This run uses the ASAP7 PDK with modified .lib files. The gates' delay, capacitance and power values were changed, so the results differ from those of the original ASAP7. The other PDK files (.lef, .gds, wire RC) are unchanged.

### config.mk
export PLATFORM = asap7
export DESIGN_NAME = toggle_decoder
export DESIGN_NICKNAME = d
export VERILOG_FILES = /design/src/rtl/toggle_decoder.sv
export SDC_FILE = /design/constraint.sdc
export NUM_CORES = 1
export LEC_CHECK = 0
export BC_NLDM_LIB_FILES = /design/modified/asap7sc7p5t_AO_RVT_FF_nldm_211120.lib /design/modified/asap7sc7p5t_INVBUF_RVT_FF_nldm_220122.lib /design/modified/asap7sc7p5t_OA_RVT_FF_nldm_211120.lib /design/modified/asap7sc7p5t_SIMPLE_RVT_FF_nldm_211120.lib /design/modified/asap7sc7p5t_SEQ_RVT_FF_nldm_220123.lib
export BUFFER_PORTS_ARGS = -buffer_cell BUFx2_ASAP7_75t_R
export CORE_ASPECT_RATIO = 0.75
export CORE_MARGIN = 0.5
export CORE_UTILIZATION = 30
export CORNER = BC
export DETAILED_ROUTE_END_ITERATION = 10
export RECOVER_POWER = 50
export SKIP_LAST_GASP = 1
export SLEW_MARGIN = 10
export SYNTH_ARGS = -nofsm -noshare
export SYNTH_HDL_FRONTEND = slang
export SYNTH_SLANG_ARGS = --single-unit
### constraint.sdc
# times in ps, capacitances in fF
create_clock -name clk -period 410 [get_ports clk]
set_input_delay 41 -clock clk [delete_from_list [all_inputs] [get_ports clk]]
set_output_delay 41 -clock clk [all_outputs]
set_load 3 [all_outputs]
### src/rtl/toggle_decoder.sv
// toggle_decoder: receive-side decoder for toggle-encoded events with interval FIFO
// Ports:
//   clk, rst_n   clock (rising edge), asynchronous active-low reset
//   q_in         toggle-encoded level, asynchronous to clk
//   t_pulse      one-cycle pulse per accepted transition
//   q_level      accepted line level
//   ivl_data     FIFO head interval (0 when empty), ivl_valid / ivl_ready handshake
//   fifo_level   number of stored intervals
//   overflow     sticky drop flag, cleared by clr_ovf (a same-cycle drop wins)
// Optional feature: define TOGGLE_DECODER_GLITCH_FILTER_EN to require the
// synchronised level to stay changed for FILT_LEN cycles before acceptance.
module toggle_decoder #(
   parameter int CNT_W      = 8,
   parameter int FIFO_DEPTH = 4,
   parameter int FILT_LEN   = 2
) (
   input  logic                          clk,
   input  logic                          rst_n,
   input  logic                          q_in,
   output logic                          t_pulse,
   output logic                          q_level,
   output logic [CNT_W-1:0]              ivl_data,
   output logic                          ivl_valid,
   input  logic                          ivl_ready,
   output logic [$clog2(FIFO_DEPTH):0]   fifo_level,
   output logic                          overflow,
   input  logic                          clr_ovf
);
   localparam int AW = $clog2(FIFO_DEPTH);
   localparam int LW = AW + 1;

   logic             s1_q, s2_q;
   logic             level_q, level_d;
   logic             pulse_q, pulse_d;
   logic [CNT_W-1:0] cnt_q, cnt_d;
   logic [AW-1:0]    wr_ptr_q, wr_ptr_d, rd_ptr_q, rd_ptr_d;
   logic [LW-1:0]    lvl_q, lvl_d;
   logic             ovf_q, ovf_d;
   logic [CNT_W-1:0] mem_q [FIFO_DEPTH];
   logic             differ, edge_hit, full, pop, push, drop;

   assign differ = s2_q != level_q;

`ifdef TOGGLE_DECODER_GLITCH_FILTER_EN
   localparam int FW = $clog2(FILT_LEN + 1);
   logic [FW-1:0] stab_q, stab_d;
   // Accept only once the new level has persisted for FILT_LEN cycles.
   assign edge_hit = differ && (stab_q == FW'(FILT_LEN - 1));
   assign stab_d   = differ ? stab_q + 1'b1 : '0;
   always_ff @(posedge clk or negedge rst_n) begin
      if (!rst_n) stab_q <= '0;
      else        stab_q <= stab_d;
   end
`else
   assign edge_hit = differ;
`endif

   assign full = lvl_q == LW'(FIFO_DEPTH);
   assign pop  = ivl_valid && ivl_ready;
   // A full FIFO still accepts a push when the head leaves in the same cycle.
   assign push = edge_hit && (!full || pop);
   assign drop = edge_hit && full && !pop;

   always_comb begin
      level_d  = edge_hit ? s2_q : level_q;
      pulse_d  = edge_hit;
      cnt_d    = edge_hit ? CNT_W'(1) : (&cnt_q ? cnt_q : cnt_q + 1'b1);
      wr_ptr_d = push ? wr_ptr_q + 1'b1 : wr_ptr_q;
      rd_ptr_d = pop ? rd_ptr_q + 1'b1 : rd_ptr_q;
      lvl_d    = lvl_q + LW'(push) - LW'(pop);
      ovf_d    = drop ? 1'b1 : (clr_ovf ? 1'b0 : ovf_q);
   end

   always_ff @(posedge clk or negedge rst_n) begin
      if (!rst_n) begin
         s1_q     <= 1'b0;
         s2_q     <= 1'b0;
         level_q  <= 1'b0;
         pulse_q  <= 1'b0;
         cnt_q    <= '0;
         wr_ptr_q <= '0;
         rd_ptr_q <= '0;
         lvl_q    <= '0;
         ovf_q    <= 1'b0;
      end else begin
         s1_q     <= q_in;
         s2_q     <= s1_q;
         level_q  <= level_d;
         pulse_q  <= pulse_d;
         cnt_q    <= cnt_d;
         wr_ptr_q <= wr_ptr_d;
         rd_ptr_q <= rd_ptr_d;
         lvl_q    <= lvl_d;
         ovf_q    <= ovf_d;
      end
   end

   // Storage needs no reset: reads are masked by the occupancy count.
   always_ff @(posedge clk) begin
      if (push) mem_q[wr_ptr_q] <= cnt_q;
   end

   assign t_pulse    = pulse_q;
   assign q_level    = level_q;
   assign ivl_valid  = lvl_q != '0;
   assign ivl_data   = ivl_valid ? mem_q[rd_ptr_q] : '0;
   assign fifo_level = lvl_q;
   assign overflow   = ovf_q;
endmodule

### asap7_excerpts/config.mk
# From asap7/config.mk (excerpt)
# A value set with ?= is a default, which the design's own settings replace.
export DONT_USE_CELLS          = *x1p*_ASAP7* *xp*_ASAP7*
export DONT_USE_CELLS          += SDF* ICG*
export IO_PLACER_H             ?= M4
export IO_PLACER_V             ?= M5
export PLACE_DENSITY ?= 0.60
export MIN_ROUTING_LAYER       ?= M2
export MIN_CLK_ROUTING_LAYER   ?= M4
export MAX_ROUTING_LAYER       ?= M7
### asap7_excerpts/tech.lef
# From asap7/lef/asap7_tech_1x_201209.lef (excerpt)
LAYER M2
  TYPE ROUTING ;
  DIRECTION HORIZONTAL ;
  WIDTH 0.018 ;
  PITCH 0.045 0.036 ;
END M2
LAYER M3
  TYPE ROUTING ;
  DIRECTION VERTICAL ;
  PITCH 0.036 ;
  WIDTH 0.018 ;
END M3
LAYER M4
  TYPE ROUTING ;
  DIRECTION HORIZONTAL ;
  PITCH 0.048 ;
  WIDTH 0.024 ;
END M4
LAYER M5
  TYPE ROUTING ;
  DIRECTION VERTICAL ;
  PITCH 0.048 ;
  WIDTH 0.024 ;
END M5
LAYER M6
  TYPE ROUTING ;
  DIRECTION HORIZONTAL ;
  PITCH 0.064 ;
  WIDTH 0.032 ;
END M6
LAYER M7
  TYPE ROUTING ;
  DIRECTION VERTICAL ;
  PITCH 0.064 ;
  WIDTH 0.032 ;
  TYPE ROUTING ;
  DIRECTION VERTICAL ;
END M7
# From asap7/lef/asap7sc7p5t_28_R_1x_220121a.lef (excerpt)
SITE asap7sc7p5t
  CLASS CORE ;
  SIZE 0.054 BY 0.270 ;
END asap7sc7p5t
### asap7_excerpts/setRC.tcl
# From asap7/setRC.tcl (excerpt)
# kohm/um and fF/um, for estimates until the routed wires are extracted.
set_layer_rc -layer M2 -resistance 4.62311E-02 -capacitance 1.84542E-01
set_layer_rc -layer M3 -resistance 3.63251E-02 -capacitance 1.53955E-01
set_layer_rc -layer M4 -resistance 2.03083E-02 -capacitance 1.89434E-01
set_layer_rc -layer M5 -resistance 1.93005E-02 -capacitance 1.71593E-01
set_layer_rc -layer M6 -resistance 1.18619E-02 -capacitance 1.76146E-01
set_layer_rc -layer M7 -resistance 1.25311E-02 -capacitance 1.47030E-01
set_wire_rc -signal -resistance 3.23151E-02 -capacitance 1.73323E-01
set_wire_rc -clock -resistance 5.13971E-02 -capacitance 1.44549E-01
### asap7_excerpts/modified/cells.lib
/* modified .lib: these are not the original PDK's values */
/* An excerpt, not the whole library; the values are the modified ones that the flow read. Cells:
   for some kinds of gate, the type with the most instances after synthesis of run 1. It also covers
   part of the worst setup path after synthesis of run 1. Delay tables are given for some arcs of
   that path, cut to the rows and columns near its slews and loads. Further tables are examples,
   with their first few index points only. All files have the units and conditions of the first.
   Everything else is left out. */
/* /design/modified/asap7sc7p5t_AO_RVT_FF_nldm_211120.lib (modified) */
library (asap7sc7p5t_AO_RVT_FF_nldm_211120) {
  delay_model : table_lookup;
  capacitive_load_unit (1,ff);
  leakage_power_unit : "1pW";
  time_unit : "1ps";
  voltage_unit : "1V";
  input_threshold_pct_fall : 50;
  input_threshold_pct_rise : 50;
  nom_voltage : 0.77;
  output_threshold_pct_fall : 50;
  output_threshold_pct_rise : 50;
  slew_lower_threshold_pct_fall : 10;
  slew_lower_threshold_pct_rise : 10;
  slew_upper_threshold_pct_fall : 90;
  slew_upper_threshold_pct_rise : 90;
  lu_table_template (delay_template_7x7_x1) {
    variable_1 : input_net_transition;
    variable_2 : total_output_net_capacitance;
  }
  power_lut_template (power_template_7x7_x1) {
    variable_1 : input_transition_time;
    variable_2 : total_output_net_capacitance;
  }
  cell (AOI21x1_ASAP7_75t_R) {
    area : 0.11664;
    leakage_power () {
      value : 81.6005;
    }
    pin (Y) {
      direction : output;
      function : "(!A1 * !B) + (!A2 * !B)";
      timing () {
        related_pin : "A1";
        timing_sense : negative_unate;
        timing_type : combinational;
        cell_rise (delay_template_7x7_x1) {
          index_1 ("5, 10");
          index_2 ("0.36, 0.72, 1.44");
          values ( \
            "7.63922, 8.96559, 11.4928", \
            "8.84269, 10.3172, 12.8882" \
          );
        }
      }
      internal_power () {
        related_pin : "B";
        when : "(!A1 * !A2)";
        rise_power (power_template_7x7_x1) {
          index_1 ("5, 10, 20");
          index_2 ("0.36, 0.72, 1.44");
          values ( \
            "0.587888, 0.596543, 0.605539", \
            "0.577995, 0.582796, 0.591267", \
            "0.585678, 0.587396, 0.590478" \
          );
        }
      }
    }
    pin (A1) {
      direction : input;
      capacitance : 1.02903;
      rise_capacitance : 1.01532;
      fall_capacitance : 1.02903;
    }
    pin (A2) {
      direction : input;
      capacitance : 0.904509;
      rise_capacitance : 0.903737;
      fall_capacitance : 0.904509;
    }
    pin (B) {
      direction : input;
      capacitance : 1.03054;
      rise_capacitance : 1.03054;
      fall_capacitance : 1.02848;
    }
  }
}
/* /design/modified/asap7sc7p5t_INVBUF_RVT_FF_nldm_220122.lib (modified) */
library (asap7sc7p5t_INVBUF_RVT_FF_nldm_211120) {
  lu_table_template (delay_template_7x7_x1) {
    variable_1 : input_net_transition;
    variable_2 : total_output_net_capacitance;
  }
  cell (BUFx2_ASAP7_75t_R) {
    area : 0.0729;
    leakage_power () {
      value : 86.1088;
    }
    pin (Y) {
      direction : output;
      function : "A";
    }
    pin (A) {
      direction : input;
      capacitance : 0.473174;
      rise_capacitance : 0.473174;
      fall_capacitance : 0.472899;
    }
  }
  cell (BUFx6f_ASAP7_75t_R) {
    area : 0.1458;
    pin (Y) {
      direction : output;
      function : "A";
      timing () {
        related_pin : "A";
        timing_sense : positive_unate;
        timing_type : combinational;
        cell_fall (delay_template_7x7_x1) {
          index_1 ("10, 20, 40, 80");
          index_2 ("2.88, 5.76, 11.52");
          values ( \
            "18.0429, 20.2285, 23.9558", \
            "22.1948, 24.4143, 28.0733", \
            "28.1538, 30.4965, 34.3251", \
            "36.5125, 39.06, 43.1775" \
          );
        }
      }
    }
    pin (A) {
      direction : input;
      capacitance : 1.09319;
      rise_capacitance : 1.09319;
      fall_capacitance : 1.09029;
    }
  }
  cell (INVx1_ASAP7_75t_R) {
    area : 0.04374;
    leakage_power () {
      value : 38.8133;
    }
    pin (Y) {
      direction : output;
      function : "!A";
      timing () {
        related_pin : "A";
        timing_sense : negative_unate;
        timing_type : combinational;
        cell_rise (delay_template_7x7_x1) {
          index_1 ("5, 10, 20");
          index_2 ("0.72, 1.44, 2.88");
          values ( \
            "8.95762, 12.3636, 19.0332", \
            "11.5067, 15.264, 21.9035", \
            "15.1142, 20.105, 27.9693" \
          );
        }
      }
    }
    pin (A) {
      direction : input;
      capacitance : 0.444415;
      rise_capacitance : 0.444391;
      fall_capacitance : 0.444415;
    }
  }
}
/* /design/modified/asap7sc7p5t_OA_RVT_FF_nldm_211120.lib (modified) */
library (asap7sc7p5t_OA_RVT_FF_nldm_211120) {
  lu_table_template (delay_template_7x7_x1) {
    variable_1 : input_net_transition;
    variable_2 : total_output_net_capacitance;
  }
  cell (OA211x2_ASAP7_75t_R) {
    area : 0.11664;
    leakage_power () {
      value : 97.7843;
    }
    pin (Y) {
      direction : output;
      function : "(A1 * B * C) + (A2 * B * C)";
      timing () {
        related_pin : "A2";
        timing_sense : positive_unate;
        timing_type : combinational;
        cell_fall (delay_template_7x7_x1) {
          index_1 ("5, 10, 20");
          index_2 ("1.44, 2.88, 5.76");
          values ( \
            "24.2655, 27.3144, 32.2692", \
            "25.6777, 28.7145, 33.6759", \
            "29.0122, 32.0494, 36.9563" \
          );
        }
      }
    }
    pin (A1) {
      direction : input;
      capacitance : 0.400463;
      rise_capacitance : 0.397113;
      fall_capacitance : 0.400463;
    }
    pin (A2) {
      direction : input;
      capacitance : 0.42211;
      rise_capacitance : 0.42185;
      fall_capacitance : 0.42211;
    }
    pin (B) {
      direction : input;
      capacitance : 0.323393;
      rise_capacitance : 0.323393;
      fall_capacitance : 0.318415;
    }
    pin (C) {
      direction : input;
      capacitance : 0.330973;
      rise_capacitance : 0.330973;
      fall_capacitance : 0.324965;
    }
  }
}
/* /design/modified/asap7sc7p5t_SIMPLE_RVT_FF_nldm_211120.lib (modified) */
library (asap7sc7p5t_SIMPLE_RVT_FF_nldm_250407) {
  lu_table_template (delay_template_7x7) {
    variable_1 : input_net_transition;
    variable_2 : total_output_net_capacitance;
  }
  power_lut_template (power_template_7x7) {
    variable_1 : input_transition_time;
    variable_2 : total_output_net_capacitance;
  }
  cell (AND3x1_ASAP7_75t_R) {
    area : 0.08748;
    cell_leakage_power : 119.292;
    leakage_power () {
      value : 119.292;
    }
    pin (Y) {
      direction : output;
      function : "(A * B * C)";
      timing () {
        related_pin : "A";
        timing_sense : positive_unate;
        timing_type : combinational;
        cell_rise (delay_template_7x7) {
          index_1 ("5, 10");
          index_2 ("0.72, 1.44, 2.88");
          values ( \
            "27.2585, 31.6887, 39.2535", \
            "29.4316, 33.8371, 41.3902" \
          );
        }
      }
    }
    pin (A) {
      direction : input;
      capacitance : 0.483458;
      rise_capacitance : 0.482792;
      fall_capacitance : 0.483458;
    }
    pin (B) {
      direction : input;
      capacitance : 0.453211;
      rise_capacitance : 0.453211;
      fall_capacitance : 0.444944;
    }
    pin (C) {
      direction : input;
      capacitance : 0.477609;
      rise_capacitance : 0.477609;
      fall_capacitance : 0.468774;
    }
  }
  cell (FAx1_ASAP7_75t_R) {
    area : 0.20412;
    cell_leakage_power : 212.328;
    leakage_power () {
      value : 212.328;
    }
    pin (CON) {
      direction : output;
      function : "(!A * !B) + (!A * !CI) + (!B * !CI)";
      timing () {
        related_pin : "A";
        timing_sense : negative_unate;
        timing_type : combinational;
        cell_rise (delay_template_7x7) {
          index_1 ("5, 10, 20");
          index_2 ("0.72, 1.44");
          values ( \
            "22.4738, 28.5216", \
            "24.6406, 30.7088", \
            "28.6045, 34.6723" \
          );
        }
      }
    }
    pin (SN) {
      direction : output;
      function : "(A * B * !CI) + (A * !B * CI) + (!A * B * CI) + (!A * !B * !CI)";
    }
    pin (A) {
      direction : input;
      capacitance : 1.69592;
      rise_capacitance : 1.69592;
      fall_capacitance : 1.69436;
    }
    pin (B) {
      direction : input;
      capacitance : 1.86084;
      rise_capacitance : 1.85813;
      fall_capacitance : 1.86084;
    }
    pin (CI) {
      direction : input;
      capacitance : 1.37057;
      rise_capacitance : 1.3687;
      fall_capacitance : 1.37057;
    }
  }
  cell (NAND2x1_ASAP7_75t_R) {
    area : 0.08748;
    cell_leakage_power : 128.52;
    leakage_power () {
      value : 128.52;
    }
    pin (Y) {
      direction : output;
      function : "(!A) + (!B)";
      timing () {
        related_pin : "A";
        timing_sense : negative_unate;
        timing_type : combinational;
        cell_rise (delay_template_7x7) {
          index_1 ("5, 10");
          index_2 ("0.72, 1.44, 2.88");
          values ( \
            "7.59984, 9.56206, 13.3763", \
            "9.2061, 11.18, 15.0203" \
          );
        }
      }
      internal_power () {
        related_pin : "B";
        rise_power (power_template_7x7) {
          index_1 ("5, 10, 20");
          index_2 ("0.72, 1.44, 2.88");
          values ( \
            "0.277121, 0.302983, 0.326646", \
            "0.252751, 0.275189, 0.301287", \
            "0.244135, 0.257559, 0.275567" \
          );
        }
      }
    }
    pin (A) {
      direction : input;
      capacitance : 1.04661;
      rise_capacitance : 1.04661;
      fall_capacitance : 1.01395;
    }
    pin (B) {
      direction : input;
      capacitance : 1.04813;
      rise_capacitance : 1.04657;
      fall_capacitance : 1.04813;
    }
  }
  cell (NOR2x1_ASAP7_75t_R) {
    area : 0.08748;
    cell_leakage_power : 52.2951;
    leakage_power () {
      value : 52.2951;
    }
    pin (Y) {
      direction : output;
      function : "(!A * !B)";
      timing () {
        related_pin : "A";
        timing_sense : negative_unate;
        timing_type : combinational;
        cell_rise (delay_template_7x7) {
          index_1 ("5, 10");
          index_2 ("0.72, 1.44, 2.88");
          values ( \
            "8.10003, 10.3552, 14.766", \
            "9.55497, 11.8821, 16.315" \
          );
        }
      }
    }
    pin (A) {
      direction : input;
      capacitance : 0.893341;
      rise_capacitance : 0.863255;
      fall_capacitance : 0.893341;
    }
    pin (B) {
      direction : input;
      capacitance : 0.905436;
      rise_capacitance : 0.905436;
      fall_capacitance : 0.903829;
    }
  }
  cell (OR2x2_ASAP7_75t_R) {
    area : 0.08748;
    pin (Y) {
      direction : output;
      function : "(A) + (B)";
      timing () {
        related_pin : "B";
        timing_sense : positive_unate;
        timing_type : combinational;
        cell_fall (delay_template_7x7) {
          index_1 ("10, 20");
          index_2 ("1.44, 2.88");
          values ( \
            "27.9908, 31.8643", \
            "32.7769, 36.6288" \
          );
        }
      }
    }
    pin (A) {
      direction : input;
      capacitance : 0.470778;
      rise_capacitance : 0.460439;
      fall_capacitance : 0.470778;
    }
    pin (B) {
      direction : input;
      capacitance : 0.469074;
      rise_capacitance : 0.469074;
      fall_capacitance : 0.468606;
    }
  }
  cell (OR3x1_ASAP7_75t_R) {
    area : 0.08748;
    cell_leakage_power : 114.307;
    leakage_power () {
      value : 114.307;
    }
    pin (Y) {
      direction : output;
      function : "(A) + (B) + (C)";
      timing () {
        related_pin : "C";
        timing_sense : positive_unate;
        timing_type : combinational;
        cell_fall (delay_template_7x7) {
          index_1 ("10, 20");
          index_2 ("1.44, 2.88, 5.76");
          values ( \
            "36.6538, 43.3817, 55.0524", \
            "39.3254, 46.0565, 57.7373" \
          );
        }
      }
    }
    pin (A) {
      direction : input;
      capacitance : 0.53603;
      rise_capacitance : 0.53603;
      fall_capacitance : 0.535023;
    }
    pin (B) {
      direction : input;
      capacitance : 0.502813;
      rise_capacitance : 0.493197;
      fall_capacitance : 0.502813;
    }
    pin (C) {
      direction : input;
      capacitance : 0.52994;
      rise_capacitance : 0.519194;
      fall_capacitance : 0.52994;
    }
  }
  cell (OR4x1_ASAP7_75t_R) {
    area : 0.10206;
    pin (Y) {
      direction : output;
      function : "(A) + (B) + (C) + (D)";
      timing () {
        related_pin : "D";
        timing_sense : positive_unate;
        timing_type : combinational;
        cell_fall (delay_template_7x7) {
          index_1 ("10, 20");
          index_2 ("0.72, 1.44");
          values ( \
            "41.5104, 46.0538", \
            "43.8902, 48.4461" \
          );
        }
      }
    }
    pin (A) {
      direction : input;
      capacitance : 0.538683;
      rise_capacitance : 0.538683;
      fall_capacitance : 0.537412;
    }
    pin (B) {
      direction : input;
      capacitance : 0.503189;
      rise_capacitance : 0.493758;
      fall_capacitance : 0.503189;
    }
    pin (C) {
      direction : input;
      capacitance : 0.502114;
      rise_capacitance : 0.491726;
      fall_capacitance : 0.502114;
    }
    pin (D) {
      direction : input;
      capacitance : 0.516963;
      rise_capacitance : 0.505669;
      fall_capacitance : 0.516963;
    }
  }
  cell (TIEHIx1_ASAP7_75t_R) {
    area : 0.04374;
    cell_leakage_power : 1.427;
    leakage_power () {
      value : 1.427;
    }
    pin (H) {
      direction : output;
      function : "1";
    }
  }
  cell (XNOR2x2_ASAP7_75t_R) {
    area : 0.16038;
    cell_leakage_power : 199.131;
    leakage_power () {
      value : 199.131;
    }
    pin (Y) {
      direction : output;
      function : "(A * B) + (!A * !B)";
      timing () {
        related_pin : "A";
        timing_sense : non_unate;
        timing_type : combinational;
        cell_rise (delay_template_7x7) {
          index_1 ("5, 10");
          index_2 ("1.44, 2.88");
          values ( \
            "23.2235, 25.763", \
            "24.5176, 27.0631" \
          );
        }
      }
    }
    pin (A) {
      direction : input;
      capacitance : 1.07142;
      rise_capacitance : 1.06507;
      fall_capacitance : 1.07142;
    }
    pin (B) {
      direction : input;
      capacitance : 1.0042;
      rise_capacitance : 1.0042;
      fall_capacitance : 0.909035;
    }
  }
}
/* /design/modified/asap7sc7p5t_SEQ_RVT_FF_nldm_220123.lib (modified) */
library (asap7sc7p5t_SEQ_RVT_FF_nldm_220123) {
  lu_table_template (delay_template_7x7) {
    variable_1 : input_net_transition;
    variable_2 : total_output_net_capacitance;
  }
  power_lut_template (passive_power_template_7x1) {
    variable_1 : input_transition_time;
  }
  cell (DFFASRHQNx1_ASAP7_75t_R) {
    area : 0.37908;
    pin (QN) {
      direction : output;
      function : "IQN";
      timing () {
        related_pin : "CLK";
        timing_sense : non_unate;
        timing_type : rising_edge;
        cell_fall (delay_template_7x7) {
          index_1 ("5, 10");
          index_2 ("0.72, 1.44");
          values ( \
            "50.7661, 56.2126", \
            "52.8959, 58.3493" \
          );
        }
      }
    }
    pin (CLK) {
      direction : input;
      capacitance : 0.407553;
      rise_capacitance : 0.407553;
      fall_capacitance : 0.407396;
    }
    pin (D) {
      direction : input;
      capacitance : 0.504977;
      rise_capacitance : 0.504977;
      fall_capacitance : 0.502614;
    }
    pin (RESETN) {
      direction : input;
      capacitance : 0.650356;
      rise_capacitance : 0.650356;
      fall_capacitance : 0.648245;
    }
    pin (SETN) {
      direction : input;
      capacitance : 0.943213;
      rise_capacitance : 0.941309;
      fall_capacitance : 0.943213;
    }
    ff (IQN,IQNN) {
      clear : "!SETN";
      clocked_on : "CLK";
      next_state : "!D";
      preset : "!RESETN";
    }
  }
  cell (DFFHQNx1_ASAP7_75t_R) {
    area : 0.2916;
    leakage_power () {
      value : 129.6;
    }
    pin (QN) {
      direction : output;
      function : "IQN";
    }
    pin (CLK) {
      direction : input;
      capacitance : 0.422828;
      rise_capacitance : 0.419134;
      fall_capacitance : 0.422828;
      internal_power () {
        when : "(!D * !QN)";
        fall_power (passive_power_template_7x1) {
          index_1 ("5, 10, 20");
          values ( \
            "1.26279, 1.2526, 1.24353" \
          );
        }
      }
    }
    pin (D) {
      direction : input;
      capacitance : 0.503293;
      rise_capacitance : 0.503293;
      fall_capacitance : 0.501597;
    }
    ff (IQN,IQNN) {
      clocked_on : "CLK";
      next_state : "!D";
    }
  }
}
# results with the modified .lib
# Word level (Yosys, flattened, before mapping)
# Memories as Yosys holds them, arrays and structs flattened.
# Index checks and enable logic that the tools add are counted.
[word_totals] ff_bits=20 ram_bits=32 input_bits=5 output_inout_bits=15 elab_cells=35 n_memories=1
[classes] n_addsub=5 eq_ne=3 muxes=7 reduce_logical=10
[memory_table] memory="mem_q" depth=4 width=8 rd=1 rd_clocked_by_memory_dff=0 wr=1 line="39" source="logic [CNT_W-1:0] mem_q [FIFO_DEPTH];"
[ops] cell="2-to-1 mux 8 bit" n=3
[ops] cell="adder 8 x 1 -> 8 bit (second input constant)" n=1
[ops] cell="AND reduction 8 bit" n=1
[ops] cell="adder 2 x 1 -> 2 bit (second input constant)" n=2
[ops] cell="logical AND 1 bit" n=4
[ops] cell="2-to-1 mux 1 bit" n=4
[ops] cell="adder 3 x 1 -> 3 bit" n=1
[ops] cell="== test 3 bit (second input constant)" n=1
[ops] cell="nonzero test 3 bit" n=1
[ops] cell="subtractor 3 x 1 -> 3 bit" n=1
[ops] cell="logical NOT 1 bit" n=2
[ops] cell="inequality test 2 bit (second input constant)" n=1
[ops] cell="nonzero test 2 bit" n=1
[ops] cell="logical OR 1 bit" n=1
[ops] cell="inequality test 1 bit" n=1

# Logic depth before layout (Yosys ltp)
# Gate-level depths: netlist of run 1.
[depth] ltp_word=6 depth_mapped=8 depth_no_buf=7

# Worst setup path after synthesis of run 1
# Ideal clock, no wire load.
[synth_timing] path_type="register -> register" start="reg cnt_q[0]" end="reg cnt_q[6]" setup_ps=6.9 arrival_ps=257.0 required_time_ps=403.1 setup_slack_ps=146.1 path_stages_with_launch=8 n_path_buf=3 synth_period_minus_slack_ps=263.9 path_cell_list="DFFASRHQNx1 > BUFx6f > OR4x1 > BUFx6f > OR3x1 > OR2x2 > OA211x2 > BUFx6f"
[synth_between] elab_chain_len=3 word_cells_on_any_way=5 classes_between="1 x add/sub; 1 x eq/ne; 2 x mux; 1 x reduce/logical"
[synth_rtl] element="start, declared" line="35" source="logic [CNT_W-1:0] cnt_q, cnt_d;"
[synth_rtl] element="start signal, assigned" line="90" source="cnt_q <= cnt_d;"
[synth_rtl] element="adder 8 x 1 -> 8 bit" line="67" source="cnt_d = edge_hit ? CNT_W'(1) : (&cnt_q ? cnt_q : cnt_q + 1'b1);"
[synth_rtl] element="2-to-1 mux 8 bit (2 in series)" line="67"
# Several ways; a longest one is shown, not always the timed one. The select of a mux whose other input is x is not followed.
# A chain may end at the register's enable or synchronous reset.

# Worst setup path after layout of run 1
[layout_timing] start="reg rd_ptr_q[1]" end="out ivl_data[6]"
[layout_between] elab_chain_len=2
[layout_rtl] element="start, declared" line="36" source="logic [AW-1:0] wr_ptr_q, wr_ptr_d, rd_ptr_q, rd_ptr_d;"
[layout_rtl] element="start signal, assigned" line="92" source="rd_ptr_q <= rd_ptr_d;"
[layout_rtl] element="memory read (4 x 8 bit)"
[layout_rtl] element="2-to-1 mux 8 bit" line="106" source="assign ivl_data = ivl_valid ? mem_q[rd_ptr_q] : '0;"
[layout_rtl] element="end, declared" line="22" source="output logic [CNT_W-1:0] ivl_data,"
# No other way between the ends.

# Cells and area after synthesis of run 1, for the excerpt's cell types
[synth_cell_usage] cell="NAND2x1" n=33 total_area_um2=2.887
[synth_cell_usage] cell="DFFHQNx1" n=32 total_area_um2=9.331
[synth_cell_usage] cell="INVx1" n=29 total_area_um2=1.268
[synth_cell_usage] cell="AND3x1" n=27 total_area_um2=2.362
[synth_cell_usage] cell="AOI21x1" n=24 total_area_um2=2.799
[synth_cell_usage] cell="OA211x2" n=21 total_area_um2=2.449
[synth_cell_usage] cell="DFFASRHQNx1" n=20 total_area_um2=7.582
[synth_cell_usage] cell="BUFx2" n=15 total_area_um2=1.094
[synth_cell_usage] cell="XNOR2x2" n=8 total_area_um2=1.283
[synth_cell_usage] cell="OR3x1" n=5 total_area_um2=0.437
[synth_cell_usage] cell="NOR2x1" n=4 total_area_um2=0.350
[synth_cell_usage] cell="BUFx6f" n=3 total_area_um2=0.437
[synth_cell_usage] cell="OR4x1" n=3 total_area_um2=0.306
[synth_cell_usage] cell="OR2x2" n=2 total_area_um2=0.175
[synth_cell_usage] cell="FAx1" n=1 total_area_um2=0.204
[synth_cell_usage] cell="TIEHIx1" n=1 total_area_um2=0.044
[synth_cell_usage] cell="other types (10)" n=34 total_area_um2=3.558
[synth_cell_usage] cell="total" n=262 total_area_um2=36.567

# Slew, load and delay along the worst setup path after synthesis of run 1
# Ideal clock, no wire load.
[synth_path_start] path_type="register -> register" launch_clock_arrival_ps=0.0
[synth_arcs] cell="DFFASRHQNx1" arc="CLK to QN" edges="rise to fall" input_transition_ps=0.0 load_fF=1.09 arc_delay_ps=51.4 out_arrival_ps=51.4
[synth_arcs] cell="BUFx6f" arc="A to Y" edges="fall to fall" input_transition_ps=23.3 load_fF=5.66 arc_delay_ps=25.3 out_arrival_ps=76.8
[synth_arcs] cell="OR4x1" arc="D to Y" edges="fall to fall" input_transition_ps=11.8 load_fF=1.09 arc_delay_ps=44.3 out_arrival_ps=121.0
[synth_arcs] cell="BUFx6f" arc="A to Y" edges="fall to fall" input_transition_ps=19.7 load_fF=5.13 arc_delay_ps=23.8 out_arrival_ps=144.8
[synth_arcs] cell="OR3x1" arc="C to Y" edges="fall to fall" input_transition_ps=11.0 load_fF=1.52 arc_delay_ps=37.3 out_arrival_ps=182.1
[synth_arcs] cell="OR2x2" arc="B to Y" edges="fall to fall" input_transition_ps=19.8 load_fF=1.33 arc_delay_ps=32.4 out_arrival_ps=214.5
[synth_arcs] cell="OA211x2" arc="A2 to Y" edges="fall to fall" input_transition_ps=12.5 load_fF=1.09 arc_delay_ps=25.8 out_arrival_ps=240.3
[synth_arcs] cell="BUFx6f" arc="A to Y" edges="fall to fall" input_transition_ps=11.3 load_fF=0.50 arc_delay_ps=16.8 out_arrival_ps=257.0
[synth_path_end] arrival_ps=257.0 required_time_ps=403.1 setup_slack_ps=146.1

# results with the modified .lib
==> results of run 1 <==
## layout by cell type (no fill, tap or decap)
| cell type | netlist | layout |
|---|---|---|
| AND2x2 | 1 | 1 |
| FAx1 | 1 | 1 |
| AOI21x1 | 24 | 24 |
| XNOR2x2 | 8 | 8 |
| OAI21x1 | 2 | 2 |
| NAND3x1 | 1 | 1 |
| DFFHQNx1 | 32 | 32 |
| OR4x1 | 3 | 3 |
| BUFx5 | 0 | 1 |
| OA211x2 | 21 | 21 |
| TIEHIx1 | 1 | 20 |
| AO21x1 | 2 | 2 |
| NOR2x1 | 4 | 4 |
| AND3x1 | 27 | 27 |
| AOI211x1 | 1 | 1 |
| NAND2x1 | 33 | 33 |
| BUFx4 | 0 | 5 |
| DFFASRHQNx1 | 20 | 20 |
| OR3x1 | 5 | 5 |
| OA21x2 | 19 | 19 |
| INVx1 | 29 | 32 |
| XOR2x2 | 1 | 1 |
| OR2x2 | 2 | 2 |
| BUFx2 | 15 | 27 |
## worst min path at each step
stage / end / slack (ps) / cells past startpoint
5_1_grt: cnt_q[1] / 7 / 3
3_3_place_gp: s1_q / 42 / 1
4_1_cts: cnt_q[1] / 7 / 3
6_report: cnt_q[1] / 8 / 3
3_5_place_dp: s1_q / 42 / 1
2_1_floorplan: cnt_q[0] / 18 / 0
## cells by family (layout without fill, tap and decap cells)
family	after synthesis	count (layout)
flops	52	52
buf+inv	54	65
fa+ha+maj	1	1
simple gates	76	76
xor+xnor	9	9
other cells	1	20
compound gates	69	69
## cell type report
| cell class | count | area, µm² |
|---|---|---|
| clock buffers | 6 | 0.627 |
| clock inverters | 2 | 0.0875 |
| fillers | 583 | 79.9 |
| inverters | 30 | 1.31 |
| multi-input cells | 155 | 16.2 |
| flip-flops and latches | 52 | 16.9 |
| well taps | 70 | 2.04 |
| tie cells | 20 | 0.875 |
| repair buffers | 27 | 1.97 |
## through the flow
stage	worst slack, ps	total power [µW]
4_1_cts	78.9	1300
5_1_grt	69.6	1340
2_1_floorplan	146	1140
6_report	87.1	1300
3_5_place_dp	129	1220
3_3_place_gp	130	1210
## sequential cells by signal (all words and copies together) (netlist names), 2 cells and up
register	flops
wr_ptr_q	2
cnt_q	8
mem_q	32
rd_ptr_q	2
fifo_level	3
## worst max-delay path, delay by kind of cell, from the launching register on
kind	cells	cell delay (ps)
buf+inv	2	70
compound gates	2	69
flops	1	85
## routing by layer
layer / GRT usage / up-vias / routed length, µm
M1: - / 896 / -
M6: 0 / 0 / 0
M5: 0.0115 / 0 / 9
M7: 0 / - / 0
M4: 0.0181 / 17 / 45
M2: 0.148 / 1253 / 292
M3: 0.0983 / 102 / 274
## report_power, final
part / internal, µW / switching, µW / total [µW]
Sequential: 561 / 71.0 / 632
Combinational: 373 / 195 / 569
Clock: 45.6 / 50.5 / 96.1
Total: 980 / 317 / 1300
==> impl_metrics.json, run 1 <==
{
  "hold_viol": 0,
  "yosys-top-cells-area": "DFFHQNx1 26%, DFFASRHQNx1 21%, NAND2x1 7.9%",
  "synth-compound-area-share": 0.213,
  "worstReg2RegEnd": "cnt_q[7]",
  "synthXorXnorAreaFrac": 0.0395,
  "r2r_slack_ps": 125,
  "fin_setup_tns_ps": 0,
  "synth_top_area_cell": "DFFHQNx1",
  "layout-drive-gt1-share": 0.291,
  "syn_area_um2": 36.6,
  "cp-end-kind": "primary output",
  "boundaryPins": 20,
  "clkLatencyLatePin_ps": 57,
  "die_area_um2": 145,
  "netlist.area_leader.share": 0.255,
  "synth_most_common_cell": "NAND2x1",
  "leakage_uw": 0.0236,
  "tightest_slew_ps": 139,
  "finalCritPeriodShare": 0.788,
  "cts_buffers": 5,
  "reg2reg_depth": 4,
  "die_x_um": 13.7,
  "synth_cell_types": 26,
  "maxSlewHeadroom": 0.566,
  "synthFlopType": "DFFHQNx1",
  "io_buffers": 19,
  "crit_path_max_fanout": 10,
  "powerDensity_mw_per_mm2": 32400,
  "drt_iter0_markers": 55,
  "critPathKind": "register to primary output",
  "cts_tree": "done",
  "cp_cell_sequence": "INVx1 > OA211x2 > OA21x2 > BUFx2",
  "chipHeight_um": 10.6,
  "finalSetupViolCount": 0,
  "dpl_cell_area_um2": 38.8,
  "yosys_warnings": 1,
  "layoutNonFillerInstCount": 362,
  "drc_errors": 0,
  "grt_pass1_wl_mm": 1.04,
  "cap_violations": 0,
  "dp.cells": 347,
  "drt-total-wl_um": 621,
  "status": "finished clean",
  "syn2layout_area_growth_pct": 9.41,
  "viasPerCell": 6.27,
  "postCtsSetupBuffers": 0,
  "crit_arrival_ps": 282,
  "yosysSeqAreaShare": 0.463,
  "cpPeakStageDelay_ps": 85,
  "drv_slew": 0,
  "initial_core_util": 0.305,
  "final_util": 0.334,
  "clkTransAtPathRegs_ps": 23,
  "skew_ps": 2.94,
  "critical-path-slowest-cell": "DFFASRHQNx1",
  "dpl.hpwl_um": 436,
  "holdWs_ps": 8.04,
  "synth_simple_gate_area_frac": 0.185,
  "wl_per_cell_um": 1.72,
  "synth.top_cells.by_count": "33 x NAND2x1, 32 x DFFHQNx1, 29 x INVx1",
  "max_freq_ghz": 3.10,
  "hold_path.class": "primary input to async pin",
  "place.gp.congestion": 0.522,
  "worst_setup_path_start_kind": "register",
  "cts.path.max_buffers": 2,
  "nNetsFinal": 297,
  "synth_comb_area_leader": "compound AO/OA/AOI/OAI gates",
  "fp.coreArea_um2": 120,
  "clock-sinks": 52,
  "async_reset_ff_frac": 0.385,
  "diodes": 0,
  "htreeDepth": 2,
  "syn_inst": 262,
  "regToRegStartpoint": "cnt_q[1]",
  "peakVddDrop_v": 0.00445,
  "ant_nets": 0,
  "std_cell_rows": 35,
  "rsz0062_at_grt": "no",
  "grt_usage": 0.0564,
  "root_buffer": "BUFx4",
  "grt-ovfl-total": 0,
  "final_area_um2": 40.0,
  "postCtsHoldBufs": 7,
  "ys_ff_latch": 52,
  "grt_max_degree": 34,
  "fin_crit_ps": 323,
  "cp.required_ps": 369,
  "yosys.area_share.adder": 0.00558,
  "grt_pass1_vias": 2106,
  "syn_area_per_cell_um2": 0.140,
  "cts_resized": 0,
  "firstDrtPassIters": 4,
  "vias": 2268,
  "crit_start": "rd_ptr_q[1]",
  "endpoint": "ivl_data[6]"
}
Note: power is estimated with default switching activity, not from simulation.
==> inputs of run 2 (changes only) <==
==> constraint.sdc (replaced) <==
# times in ps, capacitances in fF
create_clock -name clk -period 290 [get_ports clk]
set_input_delay 29 -clock clk [delete_from_list [all_inputs] [get_ports clk]]
set_output_delay 29 -clock clk [all_outputs]
set_load 3 [all_outputs]
# results with the modified .lib
==> run 2 against run 1 <==
Wire length rose by 4.0%. Global-route usage rose by 0.20 points. Utilization rose by 1.4 points. Cell count rose by 4.1%. Critical endpoint is now ivl_data[2]. Setup slack got worse by 77 ps. Sequential share of layout area fell by 1.7 points. Worst hold slack improved by 4.9 ps. Register-to-register slack got worse by 110 ps. Sequential power rose by 39%. Combinational power rose by 47%. Count of clock-buffer cells in the layout rose by 1.
==> impl_metrics.json, run 2 (same netlist as run 1, synthesis figures left out) <==
{
  "r2r_slack_ps": 14,
  "powerDensity_mw_per_mm2": 45900,
  "cp.required_ps": 261,
  "status": "finished clean",
  "fin_crit_ps": 280,
  "grt_usage": 0.0583,
  "cap_violations": 0,
  "fp.coreArea_um2": 120,
  "wl_m3_um": 284,
  "clkLatencyLatePin_ps": 58,
  "drt_iter0_markers": 31,
  "cp-end-kind": "primary output",
  "place.gp.congestion": 0.527,
  "fin_setup_tns_ps": 0,
  "cts_tree": "done",
  "largest_reg_flops": 32,
  "initial_core_util": 0.305,
  "ant_nets": 0,
  "cts_buffers": 5,
  "critPathKind": "register to primary output",
  "grt_pass1_wl_mm": 1.06,
  "layout-drive-gt1-share": 0.329,
  "holdWs_ps": 13.0,
  "wl_per_cell_um": 1.71,
  "syn2layout_area_growth_pct": 14.1,
  "nNetsFinal": 312,
  "maxSlewHeadroom": 0.668,
  "wl_m4_um": 42,
  "io_buffers": 19,
  "power_frac_seq": 0.458,
  "diodes": 0,
  "dp.cells": 359,
  "chipHeight_um": 10.6,
  "tightest_slew_ps": 106,
  "drc_errors": 0,
  "boundaryPins": 20,
  "clock-sinks": 52,
  "grt_pass1_vias": 2182,
  "cts.path.max_buffers": 2,
  "final_util": 0.348,
  "mostFrequentLayoutCell": "NAND2x1",
  "htreeDepth": 2,
  "most-common-layout-cells": "33 x NAND2x1, 32 x DFFHQNx1, 31 x INVx1, 31 x BUFx2, 27 x AND3x1",
  "fillers": 572,
  "viasPerCell": 6.18,
  "die_area_um2": 145,
  "layoutNonFillerInstCount": 377,
  "combPwrFrac": 0.438,
  "drt-total-wl_um": 646,
  "internal_power_uw": 1450,
  "rsz0062_at_grt": "no",
  "dpl.hpwl_um": 447,
  "hold_viol": 0,
  "skew_ps": 3.36,
  "regMostFlops": "mem_q",
  "die_x_um": 13.7,
  "clkTransAtPathRegs_ps": 26,
  "vias": 2331,
  "std_cell_rows": 35,
  "drv_slew": 0,
  "crit_path_max_fanout": 33,
  "leakage_uw": 0.0256,
  "switching_share": 0.240,
  "wl_m2_um": 306,
  "crit_arrival_ps": 251,
  "p_switching_uw": 459,
  "hold_end": "rd_ptr_q[0]",
  "holdCritStartpoint": "ivl_ready",
  "max_freq_ghz": 3.57,
  "root_buffer": "BUFx4",
  "hold_path.class": "primary input to register",
  "firstDrtPassIters": 2,
  "clock_power_share": 0.104,
  "regToRegStartpoint": "s2_q",
  "worstReg2RegEnd": "fifo_level[2]",
  "finalCritPeriodShare": 0.965,
  "peakVddDrop_v": 0.00693,
  "finalSetupViolCount": 0,
  "whs_path_depth": 4,
  "worst_setup_path_start_kind": "register",
  "finalPower_uw": 1910,
  "grt-ovfl-total": 0,
  "grt_max_degree": 34,
  "reg2reg_depth": 7
}
[run 2: changes by cell type in the layout (fill, tap and decap cells not counted), sizes merged]
cell  change
BUF      +16
INV       -1
[run 2: final cells by class]
class | count | area [µm²] | share of cell area
timing repair buffer | 42 | 3.25 | 0.0779
multi-input combinational | 155 | 16.2 | 0.388
clock buffer | 7 | 1.09 | 0.0262
sequential | 52 | 16.9 | 0.405
inverter | 30 | 1.31 | 0.0315
clock inverter | 1 | 0.0437 | 0.00105
tie | 20 | 0.875 | 0.0210
tap | 70 | 2.04 | 0.0489
[run 2: worst max-delay path: stages (launching register included)]
cell,delay [ps]
DFFASRHQNx1,60
BUFx4f,40
NAND2x1,19
OA211x2,23
OA21x2,17
BUFx2,22
[run 2: worst max-delay path by stage]
| stage | start | slack [ps] | depth (start not counted) | end |
|---|---|---|---|---|
| finish | rd_ptr_q[0] | 10 | 5 | ivl_data[2] |
| global route | rd_ptr_q[1] | 2 | 4 | ivl_data[5] |
| CTS | rd_ptr_q[0] | 7 | 4 | ivl_data[5] |
| detailed placement | fifo_level[1] | 34 | 6 | fifo_level[1] |
| global placement | wr_ptr_q[1] | 36 | 3 | mem_q[2][4] |
| floorplan | cnt_q[0] | 26 | 7 | cnt_q[6] |
[run 2: what timing repair did]
| item | CTS | global route |
|---|---|---|
| hold endpoints to repair | 23 | 4 |
| hold buffers | 8 | 2 |
| endpoints found under the setup margin | 0 | 7 |
| gates resized for setup | 0 | 2 |
| setup buffers | 0 | 0 |
[run 2: per-layer routing]
metal  vias up  share of wire  GRT usage
M3          99           0.44      0.102
M7           -              0          0
M2        1289           0.47      0.150
M5           0          0.020     0.0153
M1         926              -          -
M4          17          0.065     0.0195
M6           0              0          0
[run 2: per-stage QoR]
stage | area, µm² | setup slack [ps]
floorplan | 37.4 | 26.1
global placement | 39.9 | 35.8
CTS | 41.6 | 7.02
finish | 41.7 | 10.0
detailed placement | 39.9 | 33.6
global route | 41.7 | 2.11
[run 2: power by group through the flow]
stage	Combinational [µW]	Clock (µW)	Sequential [µW]
final	838	199	877
after global routing	874	208	885
after CTS	843	201	877
after detailed placement	839	0	897
after global placement	837	0	894
after floorplan	738	0	881
==> inputs of run 3 (changes only) <==
--- a/config.mk
+++ b/config.mk
@@ -12,6 +12,7 @@
 export CORE_UTILIZATION = 30
 export CORNER = BC
 export DETAILED_ROUTE_END_ITERATION = 10
+export PLACE_DENSITY = 0.52
 export RECOVER_POWER = 50
 export SKIP_LAST_GASP = 1
 export SLEW_MARGIN = 10
# results with the modified .lib
==> run 3 against run 2 <==
Critical endpoint is now ivl_data[6]. Flip-flop and latch count unchanged. Largest power group unchanged. Die area is the same. Non-clock buffer count is 2 lower. Via count grew 0.51%. Clock power decreased by 4%.
==> impl_metrics.json, run 3 (same netlist as run 1, synthesis figures left out) <==
{
  "cpPeakStageDelay_ps": 60,
  "regArea_um2": 16.9,
  "layoutNonFillerInstCount": 375,
  "finalSetupViolCount": 0,
  "cp.required_ps": 261,
  "root_buffer": "BUFx4",
  "cts_tree": "done",
  "drt-total-wl_um": 651,
  "cp_cell_sequence": "BUFx4f > NAND2x1 > OA211x2 > OA21x2 > BUFx2",
  "max_freq_ghz": 3.59,
  "wl_per_cell_um": 1.74,
  "fin_crit_ps": 278,
  "rsz0062_at_grt": "no",
  "fin_setup_tns_ps": 0,
  "cts.path.max_buffers": 2,
  "hold_path.class": "primary input to async pin",
  "finalCritPeriodShare": 0.960,
  "hold_viol": 0,
  "fillers": 573,
  "cap_violations": 0,
  "clock-sinks": 52,
  "mostFrequentLayoutCell": "NAND2x1",
  "layout-drive-gt1-share": 0.328,
  "wl_m4_um": 43,
  "peakVddDrop_v": 0.00779,
  "critPathKind": "register to primary output",
  "multi_input_area_um2": 16.2,
  "regMostFlops": "mem_q",
  "dp.cells": 359,
  "die_x_um": 13.7,
  "drv_slew": 0,
  "finalPower_uw": 1900,
  "htreeDepth": 2,
  "holdWs_ps": 0.590,
  "firstDrtPassIters": 3,
  "worst_setup_path_start_kind": "register",
  "critical-path-slowest-cell": "DFFASRHQNx1",
  "leakage_uw": 0.0255,
  "clkTransAtPathRegs_ps": 26,
  "drt_iter0_markers": 70,
  "grt_pass1_wl_mm": 1.05,
  "grt_pass1_vias": 2097,
  "most-common-layout-cells": "33 x NAND2x1, 32 x DFFHQNx1, 30 x INVx1",
  "cp-end-kind": "primary output",
  "status": "finished clean",
  "skew_ps": 2.51,
  "boundaryPins": 20,
  "largest_reg_flops": 32,
  "topRoutingLayerUsed": "M5",
  "dpl.hpwl_um": 465,
  "diodes": 0,
  "grt-ovfl-total": 0,
  "std_cell_rows": 35,
  "die_area_um2": 145,
  "crit_arrival_ps": 249,
  "nNetsFinal": 310,
  "crit_path_max_fanout": 33,
  "initial_core_util": 0.305,
  "viasPerCell": 6.25,
  "maxSlewHeadroom": 0.724,
  "tightest_slew_ps": 88.2,
  "grt_max_degree": 34,
  "syn2layout_area_growth_pct": 13.7,
  "chipHeight_um": 10.6,
  "cts_buffers": 5,
  "clkLatencyLatePin_ps": 57,
  "io_buffers": 19,
  "wl_m3_um": 265,
  "powerDensity_mw_per_mm2": 45800,
  "wl_m2_um": 334,
  "vias": 2343,
  "ant_nets": 0,
  "drc_errors": 0,
  "grt_usage": 0.0582,
  "fp.coreArea_um2": 120,
  "final_util": 0.347,
  "place.gp.congestion": 0.527
}
==> run 3: cell types whose count changed in the layout (fill, tap and decap cells not counted), sizes merged <==
cell,before,now
BUF,49,47
==> run 3: what timing repair did <==
item	in CTS	in global routing
setup buffers	0	0
hold buffers	8	0
endpoints found under the setup margin	0	4
hold endpoints to repair	23	0
gates resized for setup	0	2
==> run 3: power breakdown <==
part	switching, µW	total, µW	internal [µW]
clock	75.4	192	116
combinational	303	841	538
sequential	77.9	871	793
total	457	1900	1450
==> run 3: metrics by stage <==
step	setup WS (ps)	instance area, µm²
2_1_floorplan	26.1	37.4
3_3_place_gp	36.9	39.9
3_5_place_dp	33.5	39.9
4_1_cts	6.32	41.6
5_1_grt	2.78	41.6
6_report	11.6	41.6
==> run 3: layer usage <==
| layer | GRT usage | vias up |
|---|---|---|
| M1 | - | 922 |
| M2 | 0.159 | 1318 |
| M3 | 0.0964 | 90 |
| M4 | 0.0200 | 13 |
| M5 | 0.0112 | 0 |
| M6 | 0 | 0 |
| M7 | 0 | - |
==> run 3: worst paths after layout <==
path,from,endpoint,slack (ps),cells past startpoint
worst max-delay path,rd_ptr_q[0],ivl_data[6],12,5
worst min-delay path,rst_n,cnt_q[5],0.6,3
worst max register to register,fifo_level[2],fifo_level[1],29,6
worst min register to register,s1_q,s2_q,46,1
max in group asynchronous,rst_n,wr_ptr_q[0],266,3
min in group clk,clr_ovf,overflow,4,4
==> run 3: layout make-up <==
cell class | instances | share of cell area
tie cells | 20 | 0.0210
clock buffers | 7 | 0.0256
clock inverters | 1 | 0.00105
flip-flops and latches | 52 | 0.407
inverters | 30 | 0.0323
repair buffers | 40 | 0.0747
multi-input cells | 155 | 0.389
well taps | 70 | 0.0491
==> run 3: critical path, delay by kind of cell, from the launching register on <==
family                 cells  cell delay [ps]
AND/OR/NAND/NOR            1                9
buffers and inverters      2               64
AO/OA/AOI/OAI              2               50
flip-flops                 1               60
